## config.mk

```make
export PLATFORM = asap7
export DESIGN_NAME = ctrl_ramdrv_coefload
export DESIGN_NICKNAME = d
export VERILOG_FILES = /design/src/rtl/ctrl_ramdrv_coefload_pkg.sv /design/src/rtl/ctrl_ramdrv_coefload_addrgen.sv /design/src/rtl/ctrl_ramdrv_coefload.sv
export SDC_FILE = /design/constraint.sdc
export NUM_CORES = 1
export LEC_CHECK = 0
export BUFFER_PORTS_ARGS = -buffer_cell BUFx2_ASAP7_75t_R
export CORE_ASPECT_RATIO = 0.8
export CORE_MARGIN = 2
export CORE_UTILIZATION = 60
export CORNER = WC
export CTS_CLUSTER_DIAMETER = 40
export DETAILED_ROUTE_END_ITERATION = 8
export GPL_ROUTABILITY_DRIVEN = 1
export PLACE_DENSITY_LB_ADDON = 0.08
export SLEW_MARGIN = 20
export SYNTH_ARGS = -nofsm -noshare
export SYNTH_HDL_FRONTEND = slang
export SYNTH_HIERARCHICAL = 1
export SYNTH_MINIMUM_KEEP_SIZE = 0
export SYNTH_SLANG_ARGS = --single-unit
```

## constraint.sdc

```tcl
# times in ps, capacitances in fF
create_clock -name clk -period 1760 [get_ports clk]
set_clock_uncertainty 20 [all_clocks]
set_input_delay 264 -clock clk [delete_from_list [all_inputs] [get_ports clk]]
set_output_delay 264 -clock clk [all_outputs]
set_load 1 [all_outputs]
```

## src/rtl/ctrl_ramdrv_coefload_pkg.sv

```systemverilog
// Shared definitions for the coefficient-load controller: state encoding,
// default widths and a debug helper for printing state names.
`ifndef CTRL_RAMDRV_COEFLOAD_PKG_SV
`define CTRL_RAMDRV_COEFLOAD_PKG_SV

package ctrl_ramdrv_coefload_pkg;

    // Default coefficient RAM geometry
    localparam int CL_ADDR_WIDTH = 12;
    localparam int CL_COEF_WIDTH = 16;

    // Load-session controller states
    typedef enum logic [1:0] {
        CL_IDLE  = 2'b00,
        CL_WRITE = 2'b01,
        CL_FIN   = 2'b10
    } cl_state_e;

endpackage

// Debug helper: ASCII name of a cl_state_e value for simulation messages.
`define CL_STATE_NAME(st) (((st) == ctrl_ramdrv_coefload_pkg::CL_IDLE)  ? "IDLE"  : \
                           ((st) == ctrl_ramdrv_coefload_pkg::CL_WRITE) ? "WRITE" : \
                           ((st) == ctrl_ramdrv_coefload_pkg::CL_FIN)   ? "FIN"   : "BAD")

`endif

```

## src/rtl/ctrl_ramdrv_coefload_addrgen.sv

```systemverilog
// Write-address counter for the coefficient loader. Loads the session base
// pointer, steps by one per accepted beat and flags the step that wraps from
// the top of the address space back to zero.
module ctrl_coefload_addrgen
    import ctrl_ramdrv_coefload_pkg::*;
#(
    parameter int ADDR_WIDTH = CL_ADDR_WIDTH
) (
    input  logic                  clk,
    input  logic                  rst_n,
    input  logic                  i_load,
    input  logic [ADDR_WIDTH-1:0] i_load_val,
    input  logic                  i_inc,
    output logic [ADDR_WIDTH-1:0] o_addr,
    output logic                  o_wrap
);

    logic [ADDR_WIDTH-1:0] r_addr;

    // Address register: load has priority over increment; otherwise hold.
    always_ff @(posedge clk or negedge rst_n) begin
        if (!rst_n) begin
            r_addr <= {ADDR_WIDTH{1'b0}};
        end else if (i_load) begin
            r_addr <= i_load_val;
        end else if (i_inc) begin
            r_addr <= r_addr + ADDR_WIDTH'(1);
        end else begin
            r_addr <= r_addr;
        end
    end

    assign o_addr = r_addr;
    // The increment leaving the all-ones address is the one that wraps.
    assign o_wrap = i_inc & (&r_addr);

endmodule

```

## src/rtl/ctrl_ramdrv_coefload.sv

```systemverilog
// Coefficient RAM loader: takes a load command (base, count), then writes a
// valid/ready stream of coefficients to consecutive RAM addresses, one cycle
// after each accepted beat. Acceptance stalls while the read side owns the RAM.
module ctrl_ramdrv_coefload
    import ctrl_ramdrv_coefload_pkg::*;
#(
    parameter int ADDR_WIDTH = CL_ADDR_WIDTH,
    parameter int COEF_WIDTH = CL_COEF_WIDTH,
    parameter int LEN_WIDTH  = ADDR_WIDTH + 1
) (
    input  logic                  clk,
    input  logic                  rst_n,
    input  logic                  start,
    input  logic [ADDR_WIDTH-1:0] base_ptr,
    input  logic [LEN_WIDTH-1:0]  length,
    input  logic                  abort,
    input  logic                  s_valid,
    input  logic [COEF_WIDTH-1:0] s_data,
    output logic                  s_ready,
    input  logic                  rd_busy,
    output logic                  ram_we,
    output logic [ADDR_WIDTH-1:0] ram_waddr,
    output logic [COEF_WIDTH-1:0] ram_wdata,
    output logic                  busy,
    output logic                  done,
    output logic                  err,
    output logic [LEN_WIDTH-1:0]  wr_count
);

    cl_state_e             r_state;
    cl_state_e             w_state_nxt;

    logic                  w_s_ready;
    logic                  w_accept;
    logic                  w_last;
    logic                  w_start_go;
    logic                  w_start_zero;
    logic                  w_abort_go;

    logic [ADDR_WIDTH-1:0] w_addr;
    logic                  w_wrap;

    logic [LEN_WIDTH-1:0]  r_remaining;
    logic                  r_ram_we;
    logic [ADDR_WIDTH-1:0] r_ram_waddr;
    logic [COEF_WIDTH-1:0] r_ram_wdata;
    logic                  r_done;
    logic                  r_err;
    logic [LEN_WIDTH-1:0]  r_wr_count;

    // State register.
    always_ff @(posedge clk or negedge rst_n) begin
        if (!rst_n) begin
            r_state <= CL_IDLE;
        end else begin
            r_state <= w_state_nxt;
        end
    end

    // Next-state logic, stream handshake and session control strobes.
    always_comb begin
        w_state_nxt  = r_state;
        w_s_ready    = 1'b0;
        w_accept     = 1'b0;
        w_last       = 1'b0;
        w_start_go   = 1'b0;
        w_start_zero = 1'b0;
        w_abort_go   = 1'b0;
        case (r_state)
            CL_IDLE: begin
                if (start) begin
                    if (length != {LEN_WIDTH{1'b0}}) begin
                        w_start_go  = 1'b1;
                        w_state_nxt = CL_WRITE;
                    end else begin
                        w_start_zero = 1'b1;
                        w_state_nxt  = CL_IDLE;
                    end
                end else begin
                    w_state_nxt = CL_IDLE;
                end
            end
            CL_WRITE: begin
                // An abort cycle never accepts a beat; read ownership stalls.
                w_s_ready = !rd_busy && !abort;
                w_accept  = w_s_ready && s_valid;
                w_last    = w_accept && (r_remaining == LEN_WIDTH'(1));
                if (abort) begin
                    w_abort_go  = 1'b1;
                    w_state_nxt = CL_IDLE;
                end else if (w_last) begin
                    w_state_nxt = CL_FIN;
                end else begin
                    w_state_nxt = CL_WRITE;
                end
            end
            CL_FIN: begin
                w_state_nxt = CL_IDLE;
            end
            default: begin
                w_state_nxt = CL_IDLE;
            end
        endcase
    end

    ctrl_coefload_addrgen #(
        .ADDR_WIDTH (ADDR_WIDTH)
    ) u_addrgen (
        .clk        (clk),
        .rst_n      (rst_n),
        .i_load     (w_start_go),
        .i_load_val (base_ptr),
        .i_inc      (w_accept),
        .o_addr     (w_addr),
        .o_wrap     (w_wrap)
    );

    // Remaining-beat counter: loaded at session start, one down per beat.
    always_ff @(posedge clk or negedge rst_n) begin
        if (!rst_n) begin
            r_remaining <= {LEN_WIDTH{1'b0}};
        end else if (w_start_go) begin
            r_remaining <= length;
        end else if (w_accept) begin
            r_remaining <= r_remaining - LEN_WIDTH'(1);
        end else begin
            r_remaining <= r_remaining;
        end
    end

    // RAM write port: the beat accepted this cycle is written next cycle.
    always_ff @(posedge clk or negedge rst_n) begin
        if (!rst_n) begin
            r_ram_we    <= 1'b0;
            r_ram_waddr <= {ADDR_WIDTH{1'b0}};
            r_ram_wdata <= {COEF_WIDTH{1'b0}};
        end else if (w_accept) begin
            r_ram_we    <= 1'b1;
            r_ram_waddr <= w_addr;
            r_ram_wdata <= s_data;
        end else begin
            r_ram_we    <= 1'b0;
            r_ram_waddr <= r_ram_waddr;
            r_ram_wdata <= r_ram_wdata;
        end
    end

    // Completion pulse: lines up with the final write (FIN) or, for an
    // empty load, appears the cycle after the start.
    always_ff @(posedge clk or negedge rst_n) begin
        if (!rst_n) begin
            r_done <= 1'b0;
        end else begin
            r_done <= w_last || w_start_zero;
        end
    end

    // Sticky error: cleared by an accepted start, set by wrap or abort.
    always_ff @(posedge clk or negedge rst_n) begin
        if (!rst_n) begin
            r_err <= 1'b0;
        end else if (w_start_go || w_start_zero) begin
            r_err <= 1'b0;
        end else if (w_abort_go || (w_accept && w_wrap)) begin
            r_err <= 1'b1;
        end else begin
            r_err <= r_err;
        end
    end

    // Words-written counter: cleared by an accepted start, held afterwards.
    always_ff @(posedge clk or negedge rst_n) begin
        if (!rst_n) begin
            r_wr_count <= {LEN_WIDTH{1'b0}};
        end else if (w_start_go || w_start_zero) begin
            r_wr_count <= {LEN_WIDTH{1'b0}};
        end else if (w_accept) begin
            r_wr_count <= r_wr_count + LEN_WIDTH'(1);
        end else begin
            r_wr_count <= r_wr_count;
        end
    end

    assign s_ready   = w_s_ready;
    assign busy      = (r_state != CL_IDLE);
    assign ram_we    = r_ram_we;
    assign ram_waddr = r_ram_waddr;
    assign ram_wdata = r_ram_wdata;
    assign done      = r_done;
    assign err       = r_err;
    assign wr_count  = r_wr_count;

endmodule

```

## Word level (Yosys, flattened, before mapping)

Cells that the tools add are included.

- Add/subtract/negate cells: 3
- Equality and inequality tests: 2
- Muxes and demuxes: 25
- Bitwise logic cells: 1
- Reductions and logical operators: 16

Operators by type and width:

| operator | number |
|---|---|
| $mux W13 | 4 |
| $mux W12 | 2 |
| $mux W1 | 15 |
| $add A13 B1 Y13 const B | 1 |
| $eq A13 B1 Y1 const B | 1 |
| $reduce_bool A13 Y1 | 1 |
| $sub A13 B1 Y13 const B | 1 |
| $add A12 B1 Y12 const B | 1 |
| $reduce_and A12 Y1 | 1 |
| $reduce_bool A2 Y1 | 4 |
| $mux W2 | 3 |
| $logic_and A1 B1 Y1 | 4 |
| $pmux W2 S2 | 1 |
| $logic_or A1 B1 Y1 | 3 |
| $eq A2 B1 Y1 const B | 1 |
| $logic_not A1 Y1 | 2 |
| $logic_not A2 Y1 | 1 |
| $and A1 B1 Y1 | 1 |

- Flip-flop bits (word level): 71
- Bits of input ports: 47

## Logic depth before layout (Yosys ltp)

Gate-level depths: netlist of run 1.

- Depth after elaboration: 9
- Mapped depth: 12
- Mapped depth without buffers: 9

## Hierarchy

The synthesis of run 1 kept the hierarchy.

Modules (own cells, without submodules):

| module | times used | cells each | area each (um^2) | seq. area each (um^2) |
|---|---|---|---|---|
| ctrl_ramdrv_coefload | 1 | 299 | 43.361 | 22.366 |
| ctrl_coefload_addrgen | 1 | 80 | 10.804 | 4.549 |

## Least setup slack after synthesis of run 1

No wires, ideal clock.

- Kind: input-to-reg
- Start point: input port s_valid
- End point: register r_err, in the netlist err
- Setup time: 33.9 ps
- Arrival: 676.8 ps
- Required time: 1706.1 ps
- Slack: 1029.3 ps
- Stages on the path: 12
- Buffers on the path: 3
- Cells stage by stage: INVx1 OR5x1 BUFx3 INVx3 BUFx6f BUFx3 INVx4 OR4x1 OR2x2 INVx1 AO221x1 AND2x2

- Word-level cells in the longest chain between the ends: 6

RTL lines:

| element | RTL line | source |
|---|---|---|
| from (decl) | ctrl_ramdrv_coefload.sv:17 | `input logic s_valid,` |
| $logic_and A1 B1 Y1 | ctrl_ramdrv_coefload.sv:86 | `w_accept = w_s_ready && s_valid;` |
| $mux W1 | ctrl_ramdrv_coefload.sv:69 | `case (r_state)` |
| named net w_accept | ctrl_ramdrv_coefload.sv:34 | `logic w_accept;` |
| $and A1 B1 Y1 | ctrl_ramdrv_coefload_addrgen.sv:35 | `assign o_wrap = i_inc & (&r_addr);` |
| named net w_wrap | ctrl_ramdrv_coefload.sv:41 | `logic w_wrap;` |
| $logic_and A1 B1 Y1 | ctrl_ramdrv_coefload.sv:164 | `end else if (w_abort_go \|\| (w_accept && w_wrap)) begin` |
| $logic_or A1 B1 Y1 | ctrl_ramdrv_coefload.sv:164 |  |
| $reduce_bool A2 Y1 (no source line) | - |  |
| to (signal assigned) | ctrl_ramdrv_coefload.sv:167 | `r_err <= r_err;` |
| to (decl) | ctrl_ramdrv_coefload.sv:48 | `logic r_err;` |

The timed path passes the listed nets, and every way through them passes these cells.
A chain may end at the register's enable or synchronous reset.

## Worst setup path after layout of run 1

- Start point: input port s_valid
- End point: register r_err, in the netlist err

- Word-level cells in the longest chain between the ends: 6

RTL lines:

| element | RTL line |
|---|---|
| $logic_and A1 B1 Y1 | ctrl_ramdrv_coefload.sv:86 |
| $mux W1 | ctrl_ramdrv_coefload.sv:69 |
| $and A1 B1 Y1 | ctrl_ramdrv_coefload_addrgen.sv:35 |
| named net w_wrap | ctrl_ramdrv_coefload.sv:41 |
| $logic_and A1 B1 Y1 | ctrl_ramdrv_coefload.sv:164 |
| $logic_or A1 B1 Y1 | ctrl_ramdrv_coefload.sv:164 |
| $reduce_bool A2 Y1 (no source line) | - |

The timed path passes the listed nets, and every way through them passes these cells.

==> reports/qor.yml, run 1 <==
run_status:
  outcome: "complete, no violations"
finish:
  syn_to_final_growth_pct: 22.5
  design_area_sq_um: 66.4
  final_net_count: 586
  multi_input_area_sq_um: 22.5
  fillCellCount: 459
  fin_util_pct: 77.8
  diodes: 0
  drive_gt1_share_pct: 35.8
  seq_area_sq_um: 26.9
synthesis:
  synth_warnings: 33
  syn_avg_cell_area_sq_um: 0.143
  syn_inst: 379
  ys.flop_type: "DFFASRHQNx1"
  netlist_area_sq_um: 54.2
  yosysSeqAreaShare_pct: 49.7
  synth_cell_types: 36
  async_flop_share_pct: 100
  ys_seq_elements: 71
timing:
  fin_hold_ws_ps: 80.1
  tightest_slew_ps: 189
  final.min_clock_period_ps: 678
  rsz0062_at_grt: "no"
  hold_viol: 0
  timing.final.max_slew_violations: 0
  slew_headroom_pct: 41.0
  post-route-period-util_pct: 38.5
  max_freq_ghz: 1.47
  tns_ps: 0
  finalSetupViolations: 0
pwr:
  p_switching_uw: 33.9
  p_leak_nw: 663
  power.density_mw_per_mm2: 1510
  switching_share_pct: 33.9
  p_total_uw: 100
  pwr-share-seq_pct: 45.2
  intPower_uw: 65.5
  ir_worst_vdd_mv: 0.648
  pwr-share-comb_pct: 31.6
  pwr-share-clk_pct: 23.2
global_routing:
  grt_start_max_net_pins: 49
  grt_usage_pct: 7.64
  m3_usage_pct: 14.4
  grt.overflow.total: 0
  first_global_vias: 3686
  grtUsagem4_pct: 3.77
  grt_pass1_wl_um: 1810
  m2_usage_pct: 16.5
  busiest_layer: "M2"
worst_setup_path:
  worstPathMaxFanout: 48
  cp_slowest_cell: "INVx3"
  path_cells: "BUFx2 > INVx1 > OR5x1 > INVx3 > INVx4 > OR4x1 > OR2x2 > INVx1 > AO221x1 > AND2x2"
  critPathTopFamily: "simple AND/OR/NAND/NOR gates"
  arrival_ps: 728
  slowest_delay_ps: 87
  crit_type: "in2reg"
  crit_top_cell: "INVx1"
  worstPathRequired_ps: 1810
  endpoint_kind: "register"
  critPathBufInv: 5
  regToRegStartpoint: "r_state[1]"
  critPathLaunchType: "input pin"
  startpoint: "s_valid"
  reg2reg_slack_ps: 1139
routing:
  num_vias: 3970
  first_pass_iters: 4
  wl_um: 1140
  detail-route-antenna-nets: 0
  drt-initial-drc-count: 147
  viasPerCell: 6.57
  wire_per_inst_um: 1.89
  drc: 0
hold_path:
  min_from: "ram_wdata[9]"
  hold_class: "reg2reg"
clock_network:
  clk_pin_slew_ps: 61
  clk_latency_ps: 99
  cts_setup_buffers: 0
  cts_tree: "built"
  clk_path_buf_depth: 2
  cts_resized: 0
  clock_tree.root_cell: "BUFx2"
  cts_made_buffers: 9
  postCtsHoldBufs: 0
  htreeDepth: 3
  clock-sinks: 71
floorplan:
  die_x_um: 14.6
  dieArea_sq_um: 183
  initial_core_util_pct: 63.5
  rows: 30
  chipHeight_um: 12.5
  io-pin-count: 93
  core_area_sq_um: 85.3
placed_design:
  routabilityCongestion: 0.575
  dpl_cell_area_sq_um: 64.3
  io_buffer_count: 92
  dpl.hpwl_um: 869
job:
  drv_cap: 0
sequential cells by signal, summed over array words and instances (netlist names):
signal            count
done                  1
err                   1
r_remaining          13
r_state               2
ram_waddr            12
ram_wdata            16
ram_we                1
u_addrgen/o_addr     12
wr_count             13
worst paths after layout:
path	end	cells past startpoint
worst max-delay path	err	10
worst min-delay path	ram_wdata[9]	2
worst max register to register	u_addrgen/o_addr[4]	7
worst min register to register	ram_wdata[9]	2
max in group asynchronous	r_remaining[2]	2
min in group asynchronous	ram_waddr[7]	1
power by group through the flow:
| stage | combinational, mW | sequential [mW] | clock, mW |
|---|---|---|---|
| floorplan | 0.0222 | 0.0453 | 0 |
| global placement | 0.0313 | 0.0459 | 0 |
| detailed placement | 0.0316 | 0.0462 | 0 |
| CTS | 0.0318 | 0.0452 | 0.0234 |
| global route | 0.0335 | 0.0457 | 0.0248 |
| finish | 0.0316 | 0.0452 | 0.0233 |
cell usage in the layout (no fill, tap or decap), drive strengths merged, types with 6 or more instances in the layout:
cell type	n
OR3	9
DFFASRHQN	71
OR4	13
OR5	7
NAND2	7
INV	75
BUF	107
AO21	55
NOR2	6
XNOR2	22
AND2	51
AND3	14
TIEHI	71
metrics by stage:
stage | instances | worst slack (ps)
final | 604 | 1082
after global routing | 604 | 1080
after CTS | 602 | 1088
after detailed placement | 586 | 990
after global placement | 586 | 993
after floorplan | 448 | 1029
cell type report:
| cell class | count | area share, % |
|---|---|---|
| Clock buffer | 11 | 1.60 |
| Clock inverter | 5 | 0.989 |
| Inverter | 71 | 4.86 |
| Multi-Input combinational cell | 219 | 33.9 |
| Sequential cell | 71 | 40.6 |
| Tap cell | 60 | 2.64 |
| Tie cell | 71 | 4.68 |
| Timing Repair Buffer | 96 | 10.8 |
cell usage after synthesis, types with 3 or more instances:
master | count | area share [%]
OAI21x1 | 5 | 1.1
AND2x2 | 51 | 8.2
BUFx3 | 3 | 0.48
NOR2x1 | 6 | 0.97
NAND2x1 | 7 | 1.1
OR4x1 | 11 | 2.1
BUFx2 | 9 | 1.2
AO221x1 | 3 | 0.81
OR5x1 | 7 | 1.5
INVx1 | 67 | 5.4
AND4x1 | 5 | 0.94
AND3x1 | 13 | 2.1
OR3x1 | 9 | 1.5
AND5x1 | 5 | 1.1
XNOR2x1 | 7 | 2.3
DFFASRHQNx1 | 71 | 50
AOI21x1 | 3 | 0.65
XNOR2x2 | 15 | 4.4
AO21x1 | 53 | 8.6
BUFx6f | 3 | 0.81
OR2x2 | 5 | 0.81
per-layer routing:
layer | vias up | share of wire (%) | wire length [um]
M7 | - | 0 | 0
M6 | 0 | 0 | 0
M5 | 0 | 6.8 | 78
M4 | 67 | 14 | 163
M3 | 326 | 45 | 510
M2 | 2100 | 34 | 387
M1 | 1477 | - | -
kinds of logic (layout without fill, tap and decap cells):
| logic type | after synthesis | after routing | share of synthesized area, % |
|---|---|---|---|
| and+or+nand+nor | 123 | 123 | 21.2 |
| xor gates and xnor gates | 22 | 22 | 6.70 |
| buffers and inverters | 87 | 183 | 8.67 |
| DFF | 71 | 71 | 49.7 |
| other | 2 | 71 | 0.162 |
| AOI/OAI and AO/OA | 74 | 74 | 13.6 |
worst reg2reg max path, stage by stage (launching register included):
cell         delay (ps)
DFFASRHQNx1         134
NAND2x1              40
OR2x2                61
AO21x1               88
INVx3                73
INVx1                91
AND3x1               62
AO21x1               26
Note: power is estimated with default switching activity, not from simulation.
==> run 2, diff against run 1 <==
Settings changed: CORE_UTILIZATION 60 to 50.
Clock period 1760 ps to 569 ps, I/O delays scaled along.
==> run 2 against run 1 <==
Core utilization is 13 points lower. Sequential share of layout area fell by 0.34 points. Clock power grew to 3.3 times the previous value. Register-to-register slack lost 1100 ps. Die area increased by 14%. Global-route usage shrank 0.76 points. Count of clock-buffer cells in the layout increased by 3. Cell area up 0.86%.
==> reports/qor.yml, run 2 (same netlist as run 1, synthesis figures left out) <==
worst_setup_path:
  reg2reg_slack_ps: 60  # -1079 ps
  slowest_delay_ps: 117  # +31 ps
  worstPathRequired_ps: 611  # -1199 ps
  crit_top_cell: "OR5x1"
  critPathBufInv: 1  # -4
  endpoint_kind: "register"
  regToRegStartpoint: "r_state[0]"
  reg2reg_to: "wr_count[10]"
  path_cells: "OR5x1 > BUFx5 > OR5x1 > OAI21x1 > AND3x2"
  worstPathMaxFanout: 43  # -10%
  startpoint: "r_state[0]"
  r2r_cells: 5  # -2
  critPathLaunchType: "register"
  critPathTopFamily: "simple AND/OR/NAND/NOR gates"
  arrival_ps: 551  # -177 ps
  crit_type: "reg2reg"
  cp_slowest_cell: "DFFASRHQNx1"
pwr:
  p_leak_nw: 674  # +1.7%
  power.density_mw_per_mm2: 4680  # +210%
  p_total_uw: 313  # +210%
  ir_worst_vdd_mv: 1.49  # +130%
finish:
  fin_util_pct: 65.0  # -13 points
  syn_to_final_growth_pct: 23.6
  final_cell_mix: "BUFx2 (100), DFFASRHQNx1 (71), TIEHIx1 (71)"
  layout_commonest_cell: "BUFx2"
  diodes: 0  # unchanged
  final_net_count: 593  # +1.2%
  layoutNonFillerInstCount: 615  # +1.8%
  drive_gt1_share_pct: 36.4  # +0.58 points
  largest_reg_flops: 16  # unchanged
  design_area_sq_um: 66.9  # +0.86%
clock_network:
  clock_tree.root_cell: "BUFx4"
  clk_latency_ps: 90  # -9 ps
  cts_tree: "built"
  clk_pin_slew_ps: 31  # -30 ps
  clk_path_buf_depth: 2  # unchanged
  clock-sinks: 71  # unchanged
  cts_made_buffers: 9  # unchanged
  cts_resized: 0  # unchanged
  htreeDepth: 3  # unchanged
global_routing:
  first_global_vias: 3691  # +0.14%
  grt_usage_pct: 6.88  # -0.76 points
  grt_start_max_net_pins: 48  # -2.0%
  grt.overflow.total: 0  # unchanged
  grt_pass1_wl_um: 1860  # +3.0%
routing:
  drc: 0  # unchanged
  viasPerCell: 6.45  # -1.8%
  wl_um: 1160  # +1.4%
  num_vias: 3968  # -0.050%
  wl_m4_um: 142  # -13%
  drt-initial-drc-count: 120  # -18%
  first_pass_iters: 3  # -1
  wl_m3_um: 497  # -2.5%
  wire_per_inst_um: 1.88  # -0.41%
  wl_m2_um: 440  # +14%
  routed.top_layer: "M5"
  detail-route-antenna-nets: 0  # unchanged
timing:
  slew_headroom_pct: 32.0  # -9.0 points
  hold_viol: 0  # unchanged
  timing.final.max_slew_violations: 0  # unchanged
  tightest_slew_ps: 218  # +28.7 ps
  tns_ps: 0  # unchanged
  final.min_clock_period_ps: 509
  fin_ws_ps: 59.6  # -1022 ps
  fin_hold_ws_ps: 5.83  # -74.3 ps
  finalSetupViolations: 0  # unchanged
  post-route-period-util_pct: 89.5
  rsz0062_at_grt: "no"
  max_freq_ghz: 1.96
hold_path:
  whs_path_depth: 3  # +1
  min_from: "length[3]"
  whs_endpoint: "r_remaining[3]"
  hold_class: "in2reg"
placed_design:
  routabilityCongestion: 0.553  # -3.9%
  dp.cells: 596  # +1.7%
  pre_cts_slack_ps: 49.2  # -941 ps
  io_buffer_count: 92  # unchanged
  dpl.hpwl_um: 856  # -1.6%
  dpl_cell_area_sq_um: 64.9  # +0.95%
run_status:
  outcome: "complete, no violations"
floorplan:
  die_x_um: 15.6  # +6.9%
  dieArea_sq_um: 208  # +14%
  initial_core_util_pct: 52.6  # -11 points
  chipHeight_um: 13.3  # +6.5%
  io-pin-count: 93  # unchanged
  rows: 33  # +10%
  core_area_sq_um: 103  # +21%
job:
  drv_cap: 0  # unchanged
## run 2: cell count changes in the layout (fill, tap and decap cells not counted)
cell / delta
INVx5: -1
INVx4: -1
BUFx5: +3
INVx3: -2
BUFx10: -1
CKINVDCx5p33: -1
BUFx4: +9
BUFx8: +2
BUFx2: -1
BUFx6f: -2
## run 2: final cells by class
cell class,instances,area (sq um)
sequential,71,26.9
inverter,71,3.22
fill,607,36.0
multi-input combinational,219,22.5
tie,71,3.11
tap,66,1.92
clock buffer,14,1.62
timing repair buffer,103,7.67
## run 2: tightest hold or removal path, delay by kind of cell
family	cells	cell delay, ps
buffers and inverters	1	26
AO/OA/AOI/OAI	2	29
## run 2: where the power goes
group / total [mW] / switching [mW] / internal [mW]
combinational: 0.0969 / 0.0453 / 0.0511
sequential: 0.140 / 0.0151 / 0.125
clock: 0.0763 / 0.0365 / 0.0398
## run 2: routing by layer
layer  GRT usage [%]  up-vias
M3              11.9      267
M5              2.97        0
M7                 0        -
M1                 -     1492
M6                 0        0
M4              3.62       62
M2              15.7     2147
## run 2: worst max path at each step
stage | cells past startpoint | to | slack (ps)
floorplan | 12 | err | 5
global placement | 7 | wr_count[10] | 57
detailed placement | 7 | wr_count[10] | 49
CTS | 5 | wr_count[10] | 62
global route | 5 | wr_count[10] | 49
finish | 5 | wr_count[10] | 60
## run 2: repair_timing
| action | in CTS | in global routing |
|---|---|---|
| hold endpoints to repair | 2 | 3 |
| setup endpoints to repair | 0 | 0 |
| hold buffers | 2 | 3 |
| setup buffers | 0 | 0 |
==> run 3, diff against run 2 <==
Settings changed: ABC_AREA from default to 1, CORE_UTILIZATION 50 to 57, RECOVER_POWER from default to 100.
Clock period 569 ps to 470 ps, I/O delays scaled along.
==> run 3 against run 2 <==
Setup slack worse by 44 ps. Clock power up 6.4%. Fmax rose by 12%. First-iteration DRC count shrank 23%. Power is 38% higher. Sequential power grew 31%. Hold slack improved by 2.6 ps. Critical endpoint is now ram_wdata[0]. Highest routed layer unchanged.
==> reports/qor.yml, run 3 <==
synthesis:
  synth_warnings: 33  # unchanged
  ys.flop_type: "DFFASRHQNx1"
  yosysSeqAreaShare_pct: 43.3  # -6.4 points
  netlist_top_cells_area: "DFFASRHQNx1 (43%), NOR2x1 (9.4%), AO21x1 (5.9%)"
  async_flop_share_pct: 100  # unchanged
  synth_cell_types: 28  # -22%
  yosysTopAreaCellShare_pct: 43.3  # -6.4 points
  syn_inst: 455  # +20%
  yosysMostFrequentCell: "INVx1"
  netlist_area_sq_um: 62.1  # +15%
  syn_avg_cell_area_sq_um: 0.137  # -4.5%
  synth_top_area_cell: "DFFASRHQNx1"
  ys_seq_elements: 71  # unchanged
  yosys-top-cells-count: "INVx1 (79), DFFASRHQNx1 (71), NOR2x1 (67), AO21x1 (42), NAND2x1 (40)"
routing:
  detail-route-antenna-nets: 0  # unchanged
  wire_per_inst_um: 1.80  # -4.3%
  drt-initial-drc-count: 93  # -23%
  wl_m4_um: 147  # +3.5%
  wl_m3_um: 629  # +27%
  num_vias: 4654  # +17%
  wl_um: 1330  # +15%
  viasPerCell: 6.29  # -2.5%
  wl_m2_um: 500  # +14%
  first_pass_iters: 4  # +1
  drc: 0  # unchanged
global_routing:
  grt_usage_pct: 7.84  # +0.95 points
  grt_pass1_wl_um: 2140  # +15%
  first_global_vias: 4421  # +20%
  grt.overflow.total: 0  # unchanged
  grt_start_max_net_pins: 41  # -15%
clock_network:
  cts_setup_buffers: 0  # unchanged
  cts_made_buffers: 9  # unchanged
  clock-sinks: 71  # unchanged
  htreeDepth: 3  # unchanged
  clk_latency_ps: 92  # +2 ps
  clk_pin_slew_ps: 33  # +2 ps
  clock_tree.root_cell: "BUFx4"
  cts_tree: "built"
  clk_path_buf_depth: 2  # unchanged
  cts_resized: 0  # unchanged
pwr:
  intPower_uw: 268  # +24%
  p_total_uw: 431  # +38%
  pwr-share-clk_pct: 18.8  # -5.6 points
  p_switching_uw: 162  # +67%
  ir_worst_vdd_mv: 1.58  # +6.3%
  p_leak_nw: 730  # +8.4%
  switching_share_pct: 37.6  # +6.7 points
  pwr-share-comb_pct: 38.4  # +7.5 points
  pwr-share-seq_pct: 42.7  # -2.0 points
  power.density_mw_per_mm2: 5500  # +17%
finish:
  layoutNonFillerInstCount: 740  # +20%
  largest_reg_flops: 16  # unchanged
  final_net_count: 718  # +21%
  fin_util_pct: 75.8  # +11 points
  final_cell_mix: "BUFx2 (142), INVx1 (77), DFFASRHQNx1 (71), TIEHIx1 (71), NOR2x1 (68)"
  syn_to_final_growth_pct: 26.2
  fillCellCount: 538  # -11%
  layout_commonest_cell: "BUFx2"
  drive_gt1_share_pct: 30.4  # -6.0 points
  diodes: 0  # unchanged
floorplan:
  chipHeight_um: 13.3  # +0.22%
  io-pin-count: 93  # unchanged
  core_area_sq_um: 103  # +0.47%
  die_x_um: 15.7  # +0.23%
  rows: 33  # unchanged
  initial_core_util_pct: 60.1  # +7.5 points
  dieArea_sq_um: 209  # +0.45%
worst_setup_path:
  crit_type: "reg2reg"
  worstPathRequired_ps: 514  # -97 ps
  endpoint_kind: "register"
  worstPathMaxFanout: 18  # -58%
  critPathLaunchType: "register"
  arrival_ps: 498  # -54 ps
timing:
  hold_viol: 0  # unchanged
  tns_ps: 0  # unchanged
  fin_ws_ps: 16.1  # -43.5 ps
  max_freq_ghz: 2.20  # +12%
  finalSetupViolations: 0  # unchanged
  post-route-period-util_pct: 96.6  # +7.0 points
  slew_headroom_pct: 11.6  # -20 points
  rsz0062_at_grt: "no"
  tightest_slew_ps: 283  # +65.3 ps
  final.min_clock_period_ps: 454  # -55.5 ps
  timing.final.max_slew_violations: 0  # unchanged
placed_design:
  dpl.hpwl_um: 1030  # +20%
  routabilityCongestion: 0.600  # +8.6%
  pre_cts_slack_ps: 26.5  # -22.6 ps
  dp.cells: 688  # +15%
  io_buffer_count: 92  # unchanged
job:
  drv_cap: 0  # unchanged
run_status:
  outcome: "complete, no violations"
hold_path:
  hold_class: "in2reg"
==> run 3: cell count changes after synthesis, sizes merged, moves of 12 or more <==
cell / change
AO21: -13
XNOR2: -19
OAI21: +23
INV: +12
OR4: -13
NAND2: +41
NOR2: +68
AOI21: +15
AND2: -36
==> run 3: critical path, cell delays in order (launching register included) <==
cell	delay, ps
DFFASRHQNx1	105
INVx1	30
NAND2x2	40
NOR2x2	41
BUFx6f	49
BUFx6f	38
BUFx4f	46
NOR2x1	23
AO21x1	28
==> run 3: area by class of cell <==
class / count / area [sq um] / share of cell area, %
clock buffers: 11 / 1.06 / 1.36
clock inverters: 3 / 0.262 / 0.335
inverters: 83 / 3.79 / 4.84
multi-input cells: 287 / 30.2 / 38.5
flip-flops and latches: 71 / 26.9 / 34.3
well taps: 66 / 1.92 / 2.45
tie cells: 71 / 3.11 / 3.96
repair buffers: 148 / 11.1 / 14.2
==> run 3: cells by family after synthesis <==
logic type             synth area share, %
flip-flops                            43.3
AO/OA/AOI/OAI                         18.2
other                                0.141
XOR/XNOR                              2.07
buffers and inverters                 7.84
AND/OR/NAND/NOR                       28.4
==> run 3: final timing paths <==
path / startpoint / endpoint / slack (ps) / cells past startpoint
hold / removal: base_ptr[5] / u_addrgen/o_addr[5] / 8 / 4
min in group asynchronous: rst_n / wr_count[4] / 32 / 2
max in group asynchronous: rst_n / ram_wdata[3] / 168 / 3
setup / recovery: r_state[0] / ram_wdata[0] / 16 / 8
setup reg to reg: r_state[0] / ram_wdata[0] / 16 / 8
hold reg to reg: wr_count[5] / wr_count[5] / 75 / 1
==> run 3: timing repair <==
item | 4_1_cts | 5_1_grt
hold buffers | 38 | 0
setup endpoints to repair | 0 | 0
endpoints found under the hold margin | 76 | 0
==> run 3: power by group through the flow <==
stage / clock (mW) / sequential (mW) / combinational, mW
2_1_floorplan: 0 / 0.184 / 0.118
3_3_place_gp: 0 / 0.186 / 0.160
3_5_place_dp: 0 / 0.187 / 0.162
4_1_cts: 0.0818 / 0.184 / 0.167
5_1_grt: 0.0868 / 0.187 / 0.176
6_report: 0.0812 / 0.184 / 0.166
==> run 3: metal layers <==
metal  GRT usage [%]  vias up  part of all wire, %
M7                 0        -                    0
M6                 0        0                    0
M5              2.49        0                  4.0
M4              2.54       57                   11
M3              15.2      314                   47
M2              18.1     2491                   38
M1                 -     1792                    -
==> run 3: stage by stage <==
stage               cell area [sq um]  hold WS [ps]
floorplan                        65.4          22.3
global placement                 74.6          73.3
detailed placement               74.6          76.1
CTS                              78.7          7.05
global route                     78.4          3.28
finish                           78.4          8.38
